[src/rtl/traffic_pkg.sv]
// Shared types and constants for the four-approach traffic phase scheduler.
package traffic_pkg;

  typedef enum logic [2:0] {
    StClear   = 3'd0,
    StWait    = 3'd1,
    StGreen   = 3'd2,
    StRest    = 3'd3,
    StYellow  = 3'd4,
    StPreempt = 3'd5
  } phase_t;

  localparam logic [1:0] DIR_SN1 = 2'd0;
  localparam logic [1:0] DIR_SN2 = 2'd1;
  localparam logic [1:0] DIR_WE1 = 2'd2;
  localparam logic [1:0] DIR_WE2 = 2'd3;

  localparam int unsigned GREEN_MIN_DEF = 5;
  localparam int unsigned YELLOW_T_DEF  = 3;
  localparam int unsigned ALLRED_T_DEF  = 2;
  localparam int unsigned CNT_W_DEF     = 7;

  typedef struct packed {
    logic       found;
    logic [1:0] idx;
  } grant_t;

endpackage

[src/rtl/traffic_phase_scheduler_if.sv]
// Request/lamp/display bundle between the scheduler and its environment.
interface traffic_phase_scheduler_if;
  logic       TICK;
  logic [3:0] REQ;
  logic       EMG_REQ;
  logic [1:0] EMG_DIR;
  logic [3:0] GREEN;
  logic [3:0] YELLOW;
  logic       ALL_RED;
  logic [1:0] CUR_DIR;
  logic [3:0] CNT_TENS;
  logic [3:0] CNT_ONES;
  logic       EMG_ACK;

  modport master (
    output TICK, REQ, EMG_REQ, EMG_DIR,
    input  GREEN, YELLOW, ALL_RED, CUR_DIR, CNT_TENS, CNT_ONES, EMG_ACK
  );

  modport slave (
    input  TICK, REQ, EMG_REQ, EMG_DIR,
    output GREEN, YELLOW, ALL_RED, CUR_DIR, CNT_TENS, CNT_ONES, EMG_ACK
  );
endinterface

[src/rtl/bin2bcd99.sv]
// Combinational binary to two-digit BCD; results are meaningful for inputs 0..99.
module bin2bcd99 (
  input  logic [6:0] bin_i,
  output logic [3:0] tens_o,
  output logic [3:0] ones_o
);

  always_comb begin
    tens_o = 4'(bin_i / 7'd10);
    ones_o = 4'(bin_i % 7'd10);
  end

endmodule

[src/rtl/traffic_phase_scheduler.sv]
// Round-robin green sequencer with emergency preemption, timed yellow/all-red clearance
// and a BCD countdown of the seconds remaining in the current timed phase.
module traffic_phase_scheduler
  import traffic_pkg::*;
#(
  parameter int unsigned GREEN_MIN = GREEN_MIN_DEF,
  parameter int unsigned YELLOW_T  = YELLOW_T_DEF,
  parameter int unsigned ALLRED_T  = ALLRED_T_DEF,
  parameter int unsigned CNT_W     = CNT_W_DEF
) (
  input  logic                      CLK,
  input  logic                      RESET,
  traffic_phase_scheduler_if.slave  bus
);

  localparam logic [CNT_W-1:0] GreenLd  = CNT_W'(GREEN_MIN);
  localparam logic [CNT_W-1:0] YellowLd = CNT_W'(YELLOW_T);
  localparam logic [CNT_W-1:0] AllredLd = CNT_W'(ALLRED_T);
  localparam logic [CNT_W-1:0] RemOne   = CNT_W'(1);

  // First requesting approach in cyclic order cur+1, cur+2, cur+3, cur.
  function automatic grant_t rr_pick(input logic [3:0] req, input logic [1:0] cur);
    grant_t     g;
    logic [1:0] idx;
    g.found = 1'b0;
    g.idx   = cur;
    for (int k = 3; k >= 0; k--) begin
      idx = cur + 2'(k + 1);
      if (req[idx]) begin
        g.found = 1'b1;
        g.idx   = idx;
      end
    end
    return g;
  endfunction

  phase_t           state_q, state_d;
  logic [CNT_W-1:0] rem_q, rem_d;
  logic [1:0]       dir_q, dir_d;
  logic [3:0]       green_q, green_d;
  logic [3:0]       yellow_q, yellow_d;
  logic             all_red_q, all_red_d;
  logic             emg_ack_q, emg_ack_d;

  logic [3:0] cur_oh;
  logic       emg_own;
  logic       emg_other;
  logic       compete;
  logic       expire;
  logic       do_grant;
  grant_t     grant;

  always_comb begin
    cur_oh    = 4'b0001 << dir_q;
    emg_own   = bus.EMG_REQ && (bus.EMG_DIR == dir_q);
    emg_other = bus.EMG_REQ && (bus.EMG_DIR != dir_q);
    compete   = (|(bus.REQ & ~cur_oh)) || emg_other;
    expire    = bus.TICK && (rem_q == RemOne);
    grant     = rr_pick(bus.REQ, dir_q);
  end

  always_comb begin
    state_d  = state_q;
    rem_d    = rem_q;
    dir_d    = dir_q;
    do_grant = 1'b0;

    case (state_q)
      StClear: begin
        if (expire) begin
          do_grant = 1'b1;
        end else if (bus.TICK) begin
          rem_d = rem_q - RemOne;
        end
      end
      StWait: do_grant = 1'b1;
      StGreen: begin
        // Emergency handling outranks a coincident expiry of the minimum green.
        if (emg_other) begin
          state_d = StYellow;
          rem_d   = YellowLd;
        end else if (emg_own) begin
          state_d = StPreempt;
          rem_d   = '0;
        end else if (expire) begin
          state_d = compete ? StYellow : StRest;
          rem_d   = compete ? YellowLd : '0;
        end else if (bus.TICK) begin
          rem_d = rem_q - RemOne;
        end
      end
      StRest: begin
        if (emg_own) begin
          state_d = StPreempt;
        end else if (compete) begin
          state_d = StYellow;
          rem_d   = YellowLd;
        end
      end
      StPreempt: begin
        if (!bus.EMG_REQ) begin
          state_d = StYellow;
          rem_d   = YellowLd;
        end
      end
      StYellow: begin
        if (expire) begin
          state_d = StClear;
          rem_d   = AllredLd;
        end else if (bus.TICK) begin
          rem_d = rem_q - RemOne;
        end
      end
      default: begin
        state_d = StClear;
        rem_d   = AllredLd;
      end
    endcase

    if (do_grant) begin
      if (bus.EMG_REQ) begin
        state_d = StPreempt;
        dir_d   = bus.EMG_DIR;
        rem_d   = '0;
      end else if (grant.found) begin
        state_d = StGreen;
        dir_d   = grant.idx;
        rem_d   = GreenLd;
      end else begin
        state_d = StWait;
        rem_d   = '0;
      end
    end
  end

  // Lamps are decoded from the next state so they change on the same edge as the phase.
  always_comb begin
    green_d   = '0;
    yellow_d  = '0;
    all_red_d = 1'b0;
    emg_ack_d = 1'b0;
    case (state_d)
      StGreen, StRest: green_d = 4'b0001 << dir_d;
      StPreempt: begin
        green_d   = 4'b0001 << dir_d;
        emg_ack_d = 1'b1;
      end
      StYellow: yellow_d = 4'b0001 << dir_d;
      default:  all_red_d = 1'b1;
    endcase
  end

  always_ff @(posedge CLK or negedge RESET) begin
    if (!RESET) begin
      state_q   <= StClear;
      rem_q     <= AllredLd;
      dir_q     <= DIR_WE2;
      green_q   <= '0;
      yellow_q  <= '0;
      all_red_q <= 1'b1;
      emg_ack_q <= 1'b0;
    end else begin
      state_q   <= state_d;
      rem_q     <= rem_d;
      dir_q     <= dir_d;
      green_q   <= green_d;
      yellow_q  <= yellow_d;
      all_red_q <= all_red_d;
      emg_ack_q <= emg_ack_d;
    end
  end

  logic [3:0] tens;
  logic [3:0] ones;

  bin2bcd99 u_bcd (
    .bin_i  (7'(rem_q)),
    .tens_o (tens),
    .ones_o (ones)
  );

  assign bus.GREEN    = green_q;
  assign bus.YELLOW   = yellow_q;
  assign bus.ALL_RED  = all_red_q;
  assign bus.CUR_DIR  = dir_q;
  assign bus.EMG_ACK  = emg_ack_q;
  assign bus.CNT_TENS = tens;
  assign bus.CNT_ONES = ones;

  lamp_excl_a: assert property (@(posedge CLK) disable iff (!RESET)
    !((|green_q) && (|yellow_q)));
  lamp_onehot_a: assert property (@(posedge CLK) disable iff (!RESET)
    $onehot0(green_q) && $onehot0(yellow_q));
  all_red_a: assert property (@(posedge CLK) disable iff (!RESET)
    all_red_q == ((green_q == 4'b0) && (yellow_q == 4'b0)));

endmodule

[src/flat_wrapper.sv]
// flat-port wrapper written by rule: the top's interface ports become plain ports
module traffic_phase_scheduler_flat import traffic_pkg::*;
#(
  parameter int unsigned GREEN_MIN = GREEN_MIN_DEF,
  parameter int unsigned YELLOW_T  = YELLOW_T_DEF,
  parameter int unsigned ALLRED_T  = ALLRED_T_DEF,
  parameter int unsigned CNT_W     = CNT_W_DEF
)
  (CLK, RESET, bus_TICK, bus_REQ, bus_EMG_REQ, bus_EMG_DIR, bus_GREEN, bus_YELLOW, bus_ALL_RED, bus_CUR_DIR, bus_CNT_TENS, bus_CNT_ONES, bus_EMG_ACK);
  traffic_phase_scheduler_if bus_i ();
  input  logic CLK;
  input  logic RESET;
  input wire logic [$bits(bus_i.TICK)-1:0] bus_TICK;
  input wire logic [$bits(bus_i.REQ)-1:0] bus_REQ;
  input wire logic [$bits(bus_i.EMG_REQ)-1:0] bus_EMG_REQ;
  input wire logic [$bits(bus_i.EMG_DIR)-1:0] bus_EMG_DIR;
  output wire logic [$bits(bus_i.GREEN)-1:0] bus_GREEN;
  output wire logic [$bits(bus_i.YELLOW)-1:0] bus_YELLOW;
  output wire logic [$bits(bus_i.ALL_RED)-1:0] bus_ALL_RED;
  output wire logic [$bits(bus_i.CUR_DIR)-1:0] bus_CUR_DIR;
  output wire logic [$bits(bus_i.CNT_TENS)-1:0] bus_CNT_TENS;
  output wire logic [$bits(bus_i.CNT_ONES)-1:0] bus_CNT_ONES;
  output wire logic [$bits(bus_i.EMG_ACK)-1:0] bus_EMG_ACK;
  assign bus_i.TICK = bus_TICK;
  assign bus_i.REQ = bus_REQ;
  assign bus_i.EMG_REQ = bus_EMG_REQ;
  assign bus_i.EMG_DIR = bus_EMG_DIR;
  assign bus_GREEN = bus_i.GREEN;
  assign bus_YELLOW = bus_i.YELLOW;
  assign bus_ALL_RED = bus_i.ALL_RED;
  assign bus_CUR_DIR = bus_i.CUR_DIR;
  assign bus_CNT_TENS = bus_i.CNT_TENS;
  assign bus_CNT_ONES = bus_i.CNT_ONES;
  assign bus_EMG_ACK = bus_i.EMG_ACK;
  traffic_phase_scheduler #(.GREEN_MIN(GREEN_MIN), .YELLOW_T(YELLOW_T), .ALLRED_T(ALLRED_T), .CNT_W(CNT_W)) u_core (.CLK(CLK), .RESET(RESET), .bus(bus_i));
endmodule
[config.mk]
export PLATFORM = ihp-sg13g2
export DESIGN_NAME = traffic_phase_scheduler_flat
export DESIGN_NICKNAME = d
export VERILOG_FILES = /design/src/rtl/traffic_pkg.sv /design/src/rtl/traffic_phase_scheduler_if.sv /design/src/rtl/bin2bcd99.sv /design/src/rtl/traffic_phase_scheduler.sv /design/src/flat_wrapper.sv
export SDC_FILE = /design/constraint.sdc
export NUM_CORES = 1
export LEC_CHECK = 0
export ABC_AREA = 1
export BUFFER_PORTS_ARGS = -buffer_cell sg13g2_buf_2
export CAP_MARGIN = 20
export CORE_MARGIN = 35
export CORE_UTILIZATION = 57
export CTS_CLUSTER_SIZE = 4
export DETAILED_ROUTE_END_ITERATION = 7
export PLACE_DENSITY = 0.85
export SYNTH_ARGS = -nofsm -noshare
export SYNTH_HDL_FRONTEND = slang
export SYNTH_SLANG_ARGS = --single-unit
[constraint.sdc]
create_clock -name CLK -period 2 [get_ports CLK]
set_clock_uncertainty 0.15 [all_clocks]
set_input_delay 0.1 -clock CLK [delete_from_list [all_inputs] [get_ports CLK]]
set_output_delay 0.1 -clock CLK [all_outputs]
set_load 0.01 [all_outputs]
# [Word level (Yosys, flattened, before mapping)]
# Index checks and enable logic that the tools add are counted.
[word_totals] reg_bits=22 input_bits=10 output_inout_bits=20 word_cells=95
[classes] n_addsub=4 n_div=2 order_cmp=4 eq_ne=17 shifts=2 n_mux=47 bitwise_logic=2 n_reduce_logical=10
[op_table] op="7-bit two-way mux" n=11
[op_table] op="3-bit two-way mux" n=15
[op_table] op="7-bit case mux with 6 select lines" n=1
[op_table] op="3-bit case mux with 5 select lines" n=1
[op_table] op="3-bit by 2-bit == test with 1-bit output, second input constant" n=4
[op_table] op="3-bit == test, second input constant" n=4
[op_table] op="2-bit by 3-bit < comparator with 1-bit output, second input constant" n=4
[op_table] op="2-bit two-way mux" n=5
[op_table] op="1-bit binary-select mux with 2-bit select" n=4
[op_table] op="4-bit two-way mux" n=2
[op_table] op="4-bit OR reduction" n=2
[op_table] op="1-bit by 2-bit << shifter with 4-bit output, first input constant" n=2
[op_table] op="7-bit by 4-bit divider with 7-bit output, second input constant" n=1
[op_table] op="7-bit by 1-bit == test with 1-bit output, second input constant" n=1
[op_table] op="7-bit by 4-bit modulo with 7-bit output, second input constant" n=1
[op_table] op="1-bit two-way mux" n=7
[op_table] op="7-bit by 1-bit subtractor with 7-bit output, second input constant" n=1
[op_table] op="3-bit inequality test, second input constant" n=2
[op_table] op="5-bit AND reduction" n=1
[op_table] op="2-bit adder, second input constant" n=2
[op_table] op="4-bit bitwise AND" n=1
[op_table] op="4-bit NOT" n=1
[op_table] op="3-bit by 1-bit == test with 1-bit output, second input constant" n=1
[op_table] op="1-bit logical AND" n=3
[op_table] op="11 further kinds" n=11

# [Longest topological paths before layout]
# Gate-level depths: netlist of run 1.
[logic_depth] ltp_word=14 ltp_mapped=18

# [By module]
# A second synthesis of run 1 with hierarchy kept.
[hier_totals] hier_cells=252 area_unflattened_um2=3091.6
[modules_own_cells] mod="traffic_phase_scheduler" instances=1 cells_each=204 area_per_inst_um2=2636.2 seq_area_each_um2=1077.8
[modules_own_cells] mod="bin2bcd99" instances=1 cells_each=48 area_per_inst_um2=455.4 seq_area_each_um2=0.0

# [Worst setup path before layout of run 1]
# No wires, ideal clock.
[synth_timing] kind="reg-to-output" start="reg u_core.rem_q[6]" end="out bus_CNT_ONES[2]" t_arrival_ns=1.266 required_time_ns=1.750 setup_slack_ns=0.484 path_stages_with_launch=18 n_path_buf=0 path_cell_list="dfrbpq_1 -> inv_1 -> nand2_1 -> nand3_1 -> nand2_1 -> nand2_2 -> nand2_1 -> nand3_1 -> nand2_2 -> nand2_1 -> nand2_1 -> nand2_1 -> nand2_1 -> nand2_1 -> nand2_2 -> nand2_1 -> nand2_1 -> nand2_1"
[synth_via] elab_chain_cells=1
[synth_rtl] element="start, declared" line_no="traffic_phase_scheduler.sv:38" source="logic [CNT_W-1:0] rem_q, rem_d;"
[synth_rtl] element="start signal, assigned" line_no="traffic_phase_scheduler.sv:156" source="rem_q <= AllredLd;"
[synth_rtl] element="start signal, assigned" line_no="traffic_phase_scheduler.sv:164" source="rem_q <= rem_d;"
[synth_rtl] element="7-bit by 4-bit modulo with 7-bit output" line_no="bin2bcd99.sv:10" source="ones_o = 4'(bin_i % 7'd10);"
[synth_rtl] element="end, declared" line_no="flat_wrapper.sv:22" source="output wire logic [$bits(bus_i.CNT_ONES)-1:0] bus_CNT_ONES;"
# No other way between the ends.

# [Worst setup path after layout of run 1]
[layout_timing] start="reg u_core.rem_q[4]" end="out bus_CNT_ONES[2]"
# Same word-level chain as after synthesis.

==> results of run 1 <==
routing by layer:
layer / global-route usage (%) / routed length [um]
Metal5: 0 / 0
Metal2: 8.91 / 2860
Metal3: 5.97 / 2200
Metal4: 0 / 120
per-stage QoR:
stage                     setup TNS, ps  cells  power (mW)  hold slack [ps]  instance area, um2
after global routing              -41.2    271        2.47             71.1                3160
after CTS                             0    269        2.27             43.9                3130
after floorplan                       0    230        1.71             47.0                2770
after global placement                0    261        2.05              162                3030
final                                 0    271        2.27             50.9                3160
after detailed placement              0    261        2.08              164                3030
flip-flops by register name (all words and copies together), names as in the netlist:
| register | count |
|---|---|
| u_core.state_q | 3 |
| u_core.bus.YELLOW | 4 |
| u_core.rem_q | 7 |
| u_core.bus.EMG_ACK | 1 |
| u_core.bus.GREEN | 4 |
| u_core.bus.ALL_RED | 1 |
| u_core.bus.CUR_DIR | 2 |
path summary, 6_finish.rpt:
path	end	slack, ps	cells after the start
hold / removal	u_core.bus.CUR_DIR[0]$_DFF_PN1_	50	4
hold reg to reg	u_core.rem_q[6]$_DFFE_PN0P_	180	2
setup / recovery	bus_CNT_ONES[2]	160	18
max in group asynchronous	u_core.rem_q[1]$_DFFE_PN1P_	890	4
min in group asynchronous	u_core.bus.GREEN[0]$_DFF_PN0_	330	2
setup reg to reg	u_core.bus.GREEN[1]$_DFF_PN0_	280	14
tightest hold or removal path, stage by stage:
cell	delay [ps]
buf_2	60
a22oi_1	60
nand2_1	70
inv_1	60
cell families (layout without fill, tap and decap cells):
group | Yosys count | count (layout) | synth area share [%]
DFF | 22 | 22 | 38.9
xor gates and xnor gates | 5 | 5 | 2.62
AOI/OAI and AO/OA | 28 | 28 | 9.63
and+or+nand+nor | 128 | 128 | 38.3
buffers and inverters | 47 | 88 | 10.5
final cells by class:
type / count / area [um2]
multi-input combinational: 161 / 1410
fill: 236 / 1310
sequential: 22 / 1080
timing repair buffer: 36 / 323
inverter: 45 / 259
clock buffer: 5 / 72.6
clock inverter: 2 / 10.9
power by group through the flow:
stage	clock network, mW	logic (mW)	registers [mW]
after floorplan	0	0.798	0.913
after global placement	0	1.13	0.921
after detailed placement	0	1.15	0.925
after CTS	0.198	1.16	0.917
after global routing	0.214	1.33	0.931
final	0.192	1.16	0.918
cells in the final DEF (no fill, tap or decap), drive strengths merged:
cell type	n
nand2	58
xnor2	4
nor2b	3
nor4	1
buf	40
dlygate4sd3	1
inv	47
nand2b	4
nand4	1
a22oi	5
a21o	1
nor3	5
nor2	39
and2	3
dfrbpq	22
o21ai	12
nand3	14
xor2	1
a21oi	10
repair_timing:
item                                    in CTS  in global routing
resized for setup                            0                  5
endpoints found under the hold margin        4                  0
hold buffers                                 1                  0
endpoints found under the setup margin       0                  2
setup buffers                                0                  2
==> metrics.txt, run 1 <==
Final Util=a little over two thirds; Crit-path slowest cell=dfrbpq_2; final net count=281; worst reg2reg path startpoint=u_core.rem_q[5]$_DFFE_PN0P_; share of cells above drive strength 1=a little under a quarter; Fmax=roughly 540 MHz; Final HPWL DP=4330 um; initial drt markers=87; register area share after synthesis=just under 40%; Vias/cell=roughly 5.3; Clock Tree Buf Depth=2; die width=140 um; Core Area=roughly 4500 um2; Slew Limit Headroom=between 80% and 90%; Root Buffer=buf_4; # rows=17; minimum clock period=about 1800 ps; Mapped Avg Cell Area=12.0 um2; area growth from synthesis to layout=14.1%; yosys warns=1; Netlist Area Pre-Place=2770 um2; Congestion Overflow GR=0; worst path arrival time=roughly 1600 ps; critical path class=flip-flop to primary output; crit path from=u_core.rem_q[4]$_DFFE_PN0P_; maxcap violations=0; number of global-route vias before repair=1371; worst skew pair latency=around 190 ps; Critical path buffers and inverters=2; Routed WL=between 5000 and 6000 um; run status=finished, final reports clean; Least-Margin Pin Slew=roughly 260 ps; worst path required time=1750 ps; P_int=around 1.4 mW; DRT Pass-1 Iters=4; clock-pin slew on the worst setup and hold paths=around 50 ps; Area contributors post-synth=dfrbpq_1 39%, nand2_1 13%, nor2_1 8.1%; worst slack at placement=roughly 310 ps; count leader, synth=nand2_1; critical-path cell list=inv_1 -> nand3_1 -> nand3_1 -> nand2_1 -> nand2_2 -> nand2_1 -> nand2_1 -> nand2_1 -> nand2_2 -> nand3_1 -> nand2_2 -> nand2_2 -> nand2_2 -> nand2_2 -> nand2_1 -> nand2_1 -> nand2_1 -> buf_2; setup violators final=0; Setup WS post-layout=approximately 160 ps; Critical Path Source Type=flip-flop; final hold viol count=0; initial antenna violation count=0; via count=1439; worst-path fanout max=5; largest net degree at the start of global routing=9; Comb power frac=~50%; sw frac=between 30% and 40%; Port Buf Inserts=29; Synth Instances=230; Avg WL per Cell=between 15 and 20 um; post-route clock period utilization=91.9%; ys flop type=dfrbpq_1; delay-heaviest family, CP=simple AND/OR/NAND/NOR gates; die area=approximately 20000 um2; Clock Power Share=under 10%; Distinct cells, synth=24; DRT antenna net count=0; first-pass GRT wire length=between 8000 and 9000 um; sw power=0.873 mW; PwrDens=719 nW/um2; initial core utilization=61.9%; top-area cell type share of the netlist area=approximately two fifths; crit end category=primary output; Clock H-tree levels=2; number of antenna diodes=0; GRT Util Overall=3.65%; Lkg Pwr=a little under 100 nW; Crit path top cell by count=nand2_1; Yosys reg bits=22; top cells by count, synth=51 x nand2_1, 39 x inv_1, 31 x nor2_1; VDD IR-drop max=7.76 mV; Worst Hold Class=input port to flip-flop; Final GP Congestion=0.499; DR DRC count=0; Hold Startpoint=bus_EMG_DIR[0]; Tap Count=0; max-fanout violation count=0; Slew Limit Fails=0; Clock Sinks=22; largest area contributor in the netlist=dfrbpq_1; Seq pwr share=roughly two fifths; critical path's largest stage delay=210 ps; IO Pins=30; CTS Buf Count=5; Net Count, Synth=240; clock tree from TritonCTS=built; die height=140 um
Note: power is estimated with default switching activity, not from simulation.
==> run 2, diff against run 1 <==
--- a/config.mk
+++ b/config.mk
@@ -15,2 +15,3 @@
 export PLACE_DENSITY = 0.85
+export REMOVE_ABC_BUFFERS = 1
 export SYNTH_ARGS = -nofsm -noshare
--- a/constraint.sdc
+++ b/constraint.sdc
@@ -4,2 +4,2 @@
 set_output_delay 0.1 -clock CLK [all_outputs]
-set_load 0.01 [all_outputs]
+set_load 0.02 [all_outputs]
==> run 2 against run 1 <==
Clock-buffer cell count unchanged. Routed wire length decreased by 0.89%. Largest cell class unchanged. First-iteration DRC count decreased by 28%. Sequential share of layout area increased by 0.079 points.
==> metrics.txt, run 2 (synthesis gave the netlist of run 1 again) <==
run status=finished, final reports clean; Critical Path Source Type=flip-flop; CTS Buf Count=5; Root Buffer=buf_4; # rows=17; share of cells above drive strength 1=between 20% and 30%; first-pass GRT wire length=between 7000 and 8000 um; commonest cells after routing, fill and taps aside=50 x nand2_1, 41 x inv_1, 31 x nor2_1; Vias/cell=~5.3; post-route non-filler standard cell count=between 200 and 300; hold_ws=around 39 ps; Final HPWL DP=4300 um; final hold viol count=0; worst skew pair latency=around 190 ps; FF-to-FF End=u_core.bus.GREEN[0]$_DFF_PN0_; Least-Margin Pin Slew=between 200 and 250 ps; max-fanout violation count=0; total power=~2.4 mW; most common cell after layout, fill and taps aside=nand2_1; worst-path fanout max=5; Post-Place Cells=~260; worst path arrival time=between 1500 and 2000 ps; DRT Pass-1 Iters=4; Tap Count=0; VDD IR-drop max=approximately 7.2 mV; Slew Limit Fails=0; Fmax=~550 MHz; Congestion Overflow GR=0; number of global-route vias before repair=around 1400; Avg WL per Cell=19.0 um; clock-pin slew on the worst setup and hold paths=roughly 40 ps; Port Buf Inserts=29; Lkg Pwr=approximately 96 nW; minimum clock period=approximately 1800 ps; DRT antenna net count=0; DP Area=3030 um2; Setup WS post-layout=about 180 ps; Clock Tree Buf Depth=2; Final Util=a little over two thirds; Core Area=roughly 4500 um2; R2R depth=13; worst slack at placement=~340 ps; Slew Limit Headroom=between 90% and 100%; die height=~140 um; IO Pins=30; post-route clock period utilization=between 90% and 100%; post-route cell area=between 3000 and 4000 um2; crit end category=primary output; reg-to-reg setup timing slack=320 ps; initial drt markers=63; setup violators final=0; Hold Path Depth=4; clock tree from TritonCTS=built; number of antenna diodes=0; die width=~140 um; Final GP Congestion=0.495; Hold Startpoint=bus_EMG_DIR[1]; PwrDens=around 750 nW/um2; die area=around 20000 um2; final net count=about 280; critical path class=flip-flop to primary output; via count=between 1000 and 1500; Hold Path Sink=u_core.bus.CUR_DIR[1]$_DFF_PN1_; worst path required time=approximately 1800 ps; initial antenna violation count=0; largest net degree at the start of global routing=9; max reg flops=7; setup TNS=0 ps; maxcap violations=0; Routed WL=just over 5000 um; Clock Sinks=22; Clock H-tree levels=2; area growth from synthesis to layout=13.8%; Most flops, register=u_core.rem_q; GRT Util Overall=3.55%; Worst Hold Class=input port to flip-flop; crit path from=u_core.rem_q[4]$_DFFE_PN0P_; DR DRC count=0; initial core utilization=around 62%; worst reg2reg path startpoint=u_core.bus.CUR_DIR[0]$_DFF_PN1_
## run 2: cell types whose count changed in the layout (fill, tap and decap cells not counted)
| cell | delta |
|---|---|
| nand2_2 | -2 |
| nand2_1 | +2 |
## run 2: how the worst max path moves through the flow
stage / end / slack [ps] / cells past startpoint
2_1_floorplan: bus_CNT_ONES[2] / 320 / 17
3_3_place_gp: u_core.bus.GREEN[0]$_DFF_PN0_ / 360 / 13
3_5_place_dp: bus_CNT_ONES[2] / 340 / 17
4_1_cts: bus_CNT_ONES[2] / 120 / 17
5_1_grt: bus_CNT_ONES[2] / -20 / 18
6_report: bus_CNT_ONES[2] / 180 / 19
## run 2: worst max-delay path: stages (launching register included)
cell and delay [ps]:
dfrbpq_2 210, inv_1 50, nand3_1 90, nand3_1 90
nand2_2 70, nand2_2 40, nand2_1 80, nand2_1 60
nand2_1 60, nand2_2 40, nand2_1 80, nand2_1 50
nand2_1 50, nand2_1 50, nand2_1 80, nand2_2 60
nand2_1 50, nand2_1 40, nand2_1 40, buf_2 100
## run 2: final cells by class
cell class / count / area, um2
inverter: 45 / 259
timing repair buffer: 36 / 323
multi-input combinational: 161 / 1400
clock inverter: 2 / 10.9
fill: 242 / 1320
clock buffer: 5 / 72.6
sequential: 22 / 1080
## run 2: power by group
group | switching [mW] | internal [mW]
Clock | 0.0945 | 0.0951
Sequential | 0.0927 | 0.831
Combinational | 0.785 | 0.468
Total | 0.972 | 1.39
## run 2: routing by layer
metal	routed length (um)	up-vias	GRT usage, %
Metal1	-	806	-
Metal2	2850	590	8.68
Metal3	2190	28	5.79
Metal4	88	2	0
Metal5	10	-	0
## run 2: what timing repair did
action,CTS,global route
endpoints found under the hold margin,4,0
gates resized for setup,0,3
setup buffers,0,2
endpoints found under the setup margin,0,2
hold buffers,1,0
==> run 3, diff against run 2 <==
clock period = 1.9 ns   (was 2 ns; I/O delays follow)
==> run 3 against run 2 <==
Die area did not move. Worst setup slack lost 72 ps. Highest routed layer is now Metal4. Clock-buffer cell count did not move. Power increased by 8.7%. Non-clock buffer count is 8 higher.
==> metrics.txt, run 3 (synthesis gave the netlist of run 1 again) <==
Avg WL per Cell=19.4 um; final hold viol count=0; Most flops, register=u_core.rem_q; hold_ws=25.1 ps; IO Pins=30; DR DRC count=0; Fmax=~560 MHz; initial antenna violation count=0; Port Buf Inserts=29; Clock Sinks=22; Crit-path slowest cell=dfrbpq_2; Clock Tree Buf Depth=2; first-pass GRT wire length=8450 um; clock-pin slew on the worst setup and hold paths=roughly 40 ps; max-fanout violation count=0; initial drt markers=62; worst path required time=between 1500 and 2000 ps; max reg flops=7; minimum clock period=1800 ps; worst-path fanout max=4; clock tree from TritonCTS=built; Metal4 WL=135 um; Routed WL=5400 um; Worst Hold Class=input port to flip-flop; share of cells above drive strength 1=about a quarter; Metal3 routed WL=~2300 um; Lkg Pwr=approximately 90 nW; most common cell after layout, fill and taps aside=nand2_1; area growth from synthesis to layout=16.9%; VDD IR-drop max=~8.7 mV; number of antenna diodes=0; Clock H-tree levels=2; Crit path top cell by count=nand2_2; final net count=a little under 300; wl on Metal2=2970 um; DRT Pass-1 Iters=4; commonest cells after routing, fill and taps aside=43 x nand2_1, 41 x inv_1, 31 x nor2_1; Fillers=236; maxcap violations=0; Final GP Congestion=between 0.4 and 0.5; Final Util=72.4%; DRT antenna net count=0; Vias/cell=5.31; via count=~1500; Max Used Layer=Metal4; # rows=17; Critical Path Source Type=flip-flop; number of global-route vias before repair=1434; Tap Count=0; PwrDens=slightly below 800 nW/um2; die width=about 140 um; Post-Place Cells=approximately 260; largest net degree at the start of global routing=9; post-route clock period utilization=94.5%; GRT Util Overall=3.74%; initial core utilization=61.9%; Slew Limit Headroom=just over 90%; Root Buffer=buf_4; worst skew pair latency=between 150 and 200 ps; Seq. cell area=1080 um2; setup violators final=0; Slew Limit Fails=0; die height=140 um; CTS Buf Count=5; Least-Margin Pin Slew=approximately 230 ps; Core Area=4470 um2; crit end category=primary output; Final HPWL DP=approximately 4500 um; critical path class=flip-flop to primary output; run status=finished, final reports clean; die area=roughly 20000 um2; worst path arrival time=between 1500 and 2000 ps; post-route non-filler standard cell count=between 200 and 300; critical-path cell list=inv_1 -> nand3_1 -> nand3_1 -> nand2_2 -> nand2_2 -> nand2_2 -> nand3_1 -> nand2_2 -> nand2_1 -> nand2_1 -> nand2_1 -> nand2_2 -> nand2_2 -> nand2_2 -> nand2_1 -> nand2_1 -> nand2_1 -> buf_2; multi-input logic area=roughly 1400 um2; Congestion Overflow GR=0; critical path's largest stage delay=200 ps
-- run 3: metal layers --
layer	vias to the layer above	global-route usage, %
Metal5	-	0
Metal4	0	0.408
Metal2	640	9.12
Metal1	827	-
Metal3	15	5.83
-- run 3: cell type report --
cell class                      count  share of cell area (%)
Timing Repair Buffer               44                    11.8
Multi-Input combinational cell    161                    44.2
Inverter                           45                    8.02
Clock inverter                      2                   0.336
Sequential cell                    22                    33.4
Clock buffer                        5                    2.24
-- run 3: critical path, delay by kind of cell (launching register included) --
kind          cells  cell delay (ps)
buf+inv           2              140
flops             1              200
simple gates     16             1000
-- run 3: worst paths after layout --
| path | startpoint | end | slack, ps | cells past startpoint |
|---|---|---|---|---|
| setup / recovery | u_core.rem_q[4]$_DFFE_PN0P_ | bus_CNT_ONES[2] | 100 | 18 |
| hold / removal | bus_EMG_DIR[0] | u_core.bus.CUR_DIR[0]$_DFF_PN1_ | 30 | 4 |
| setup reg to reg | u_core.rem_q[4]$_DFFE_PN0P_ | u_core.bus.YELLOW[0]$_DFF_PN0_ | 150 | 12 |
| hold reg to reg | u_core.rem_q[5]$_DFFE_PN0P_ | u_core.rem_q[5]$_DFFE_PN0P_ | 210 | 2 |
| max in group asynchronous | RESET | u_core.state_q[2]$_DFF_PN0_ | 820 | 4 |
| min in group asynchronous | RESET | u_core.bus.YELLOW[0]$_DFF_PN0_ | 320 | 2 |
-- run 3: metrics by stage --
| stage | power [mW] | TNS (ps) | setup WS [ps] | instance area [um2] |
|---|---|---|---|---|
| after floorplan | 1.87 | 0 | 229 | 2740 |
| final | 2.57 | 0 | 104 | 3240 |
| after detailed placement | 2.29 | 0 | 211 | 3040 |
| after global routing | 2.77 | -95.9 | -62.1 | 3240 |
| after CTS | 2.50 | 0 | 19.3 | 3140 |
| after global placement | 2.27 | 0 | 234 | 3040 |
-- run 3: what timing repair did --
| item | 4_1_cts | 5_1_grt |
|---|---|---|
| gates resized for setup | 1 | 9 |
| setup endpoints to repair | 1 | 4 |
| hold endpoints to repair | 4 | 0 |
| setup buffers | 0 | 9 |
| pin swaps | 0 | 3 |
| gates cloned | 0 | 0 |
| hold buffers | 1 | 0 |
-- run 3: power by group --
part	internal (mW)	total, mW	switching, mW
Sequential	0.875	0.969	0.0935
Clock	0.100	0.197	0.0967
Combinational	0.538	1.41	0.870
Total	1.51	2.57	1.06
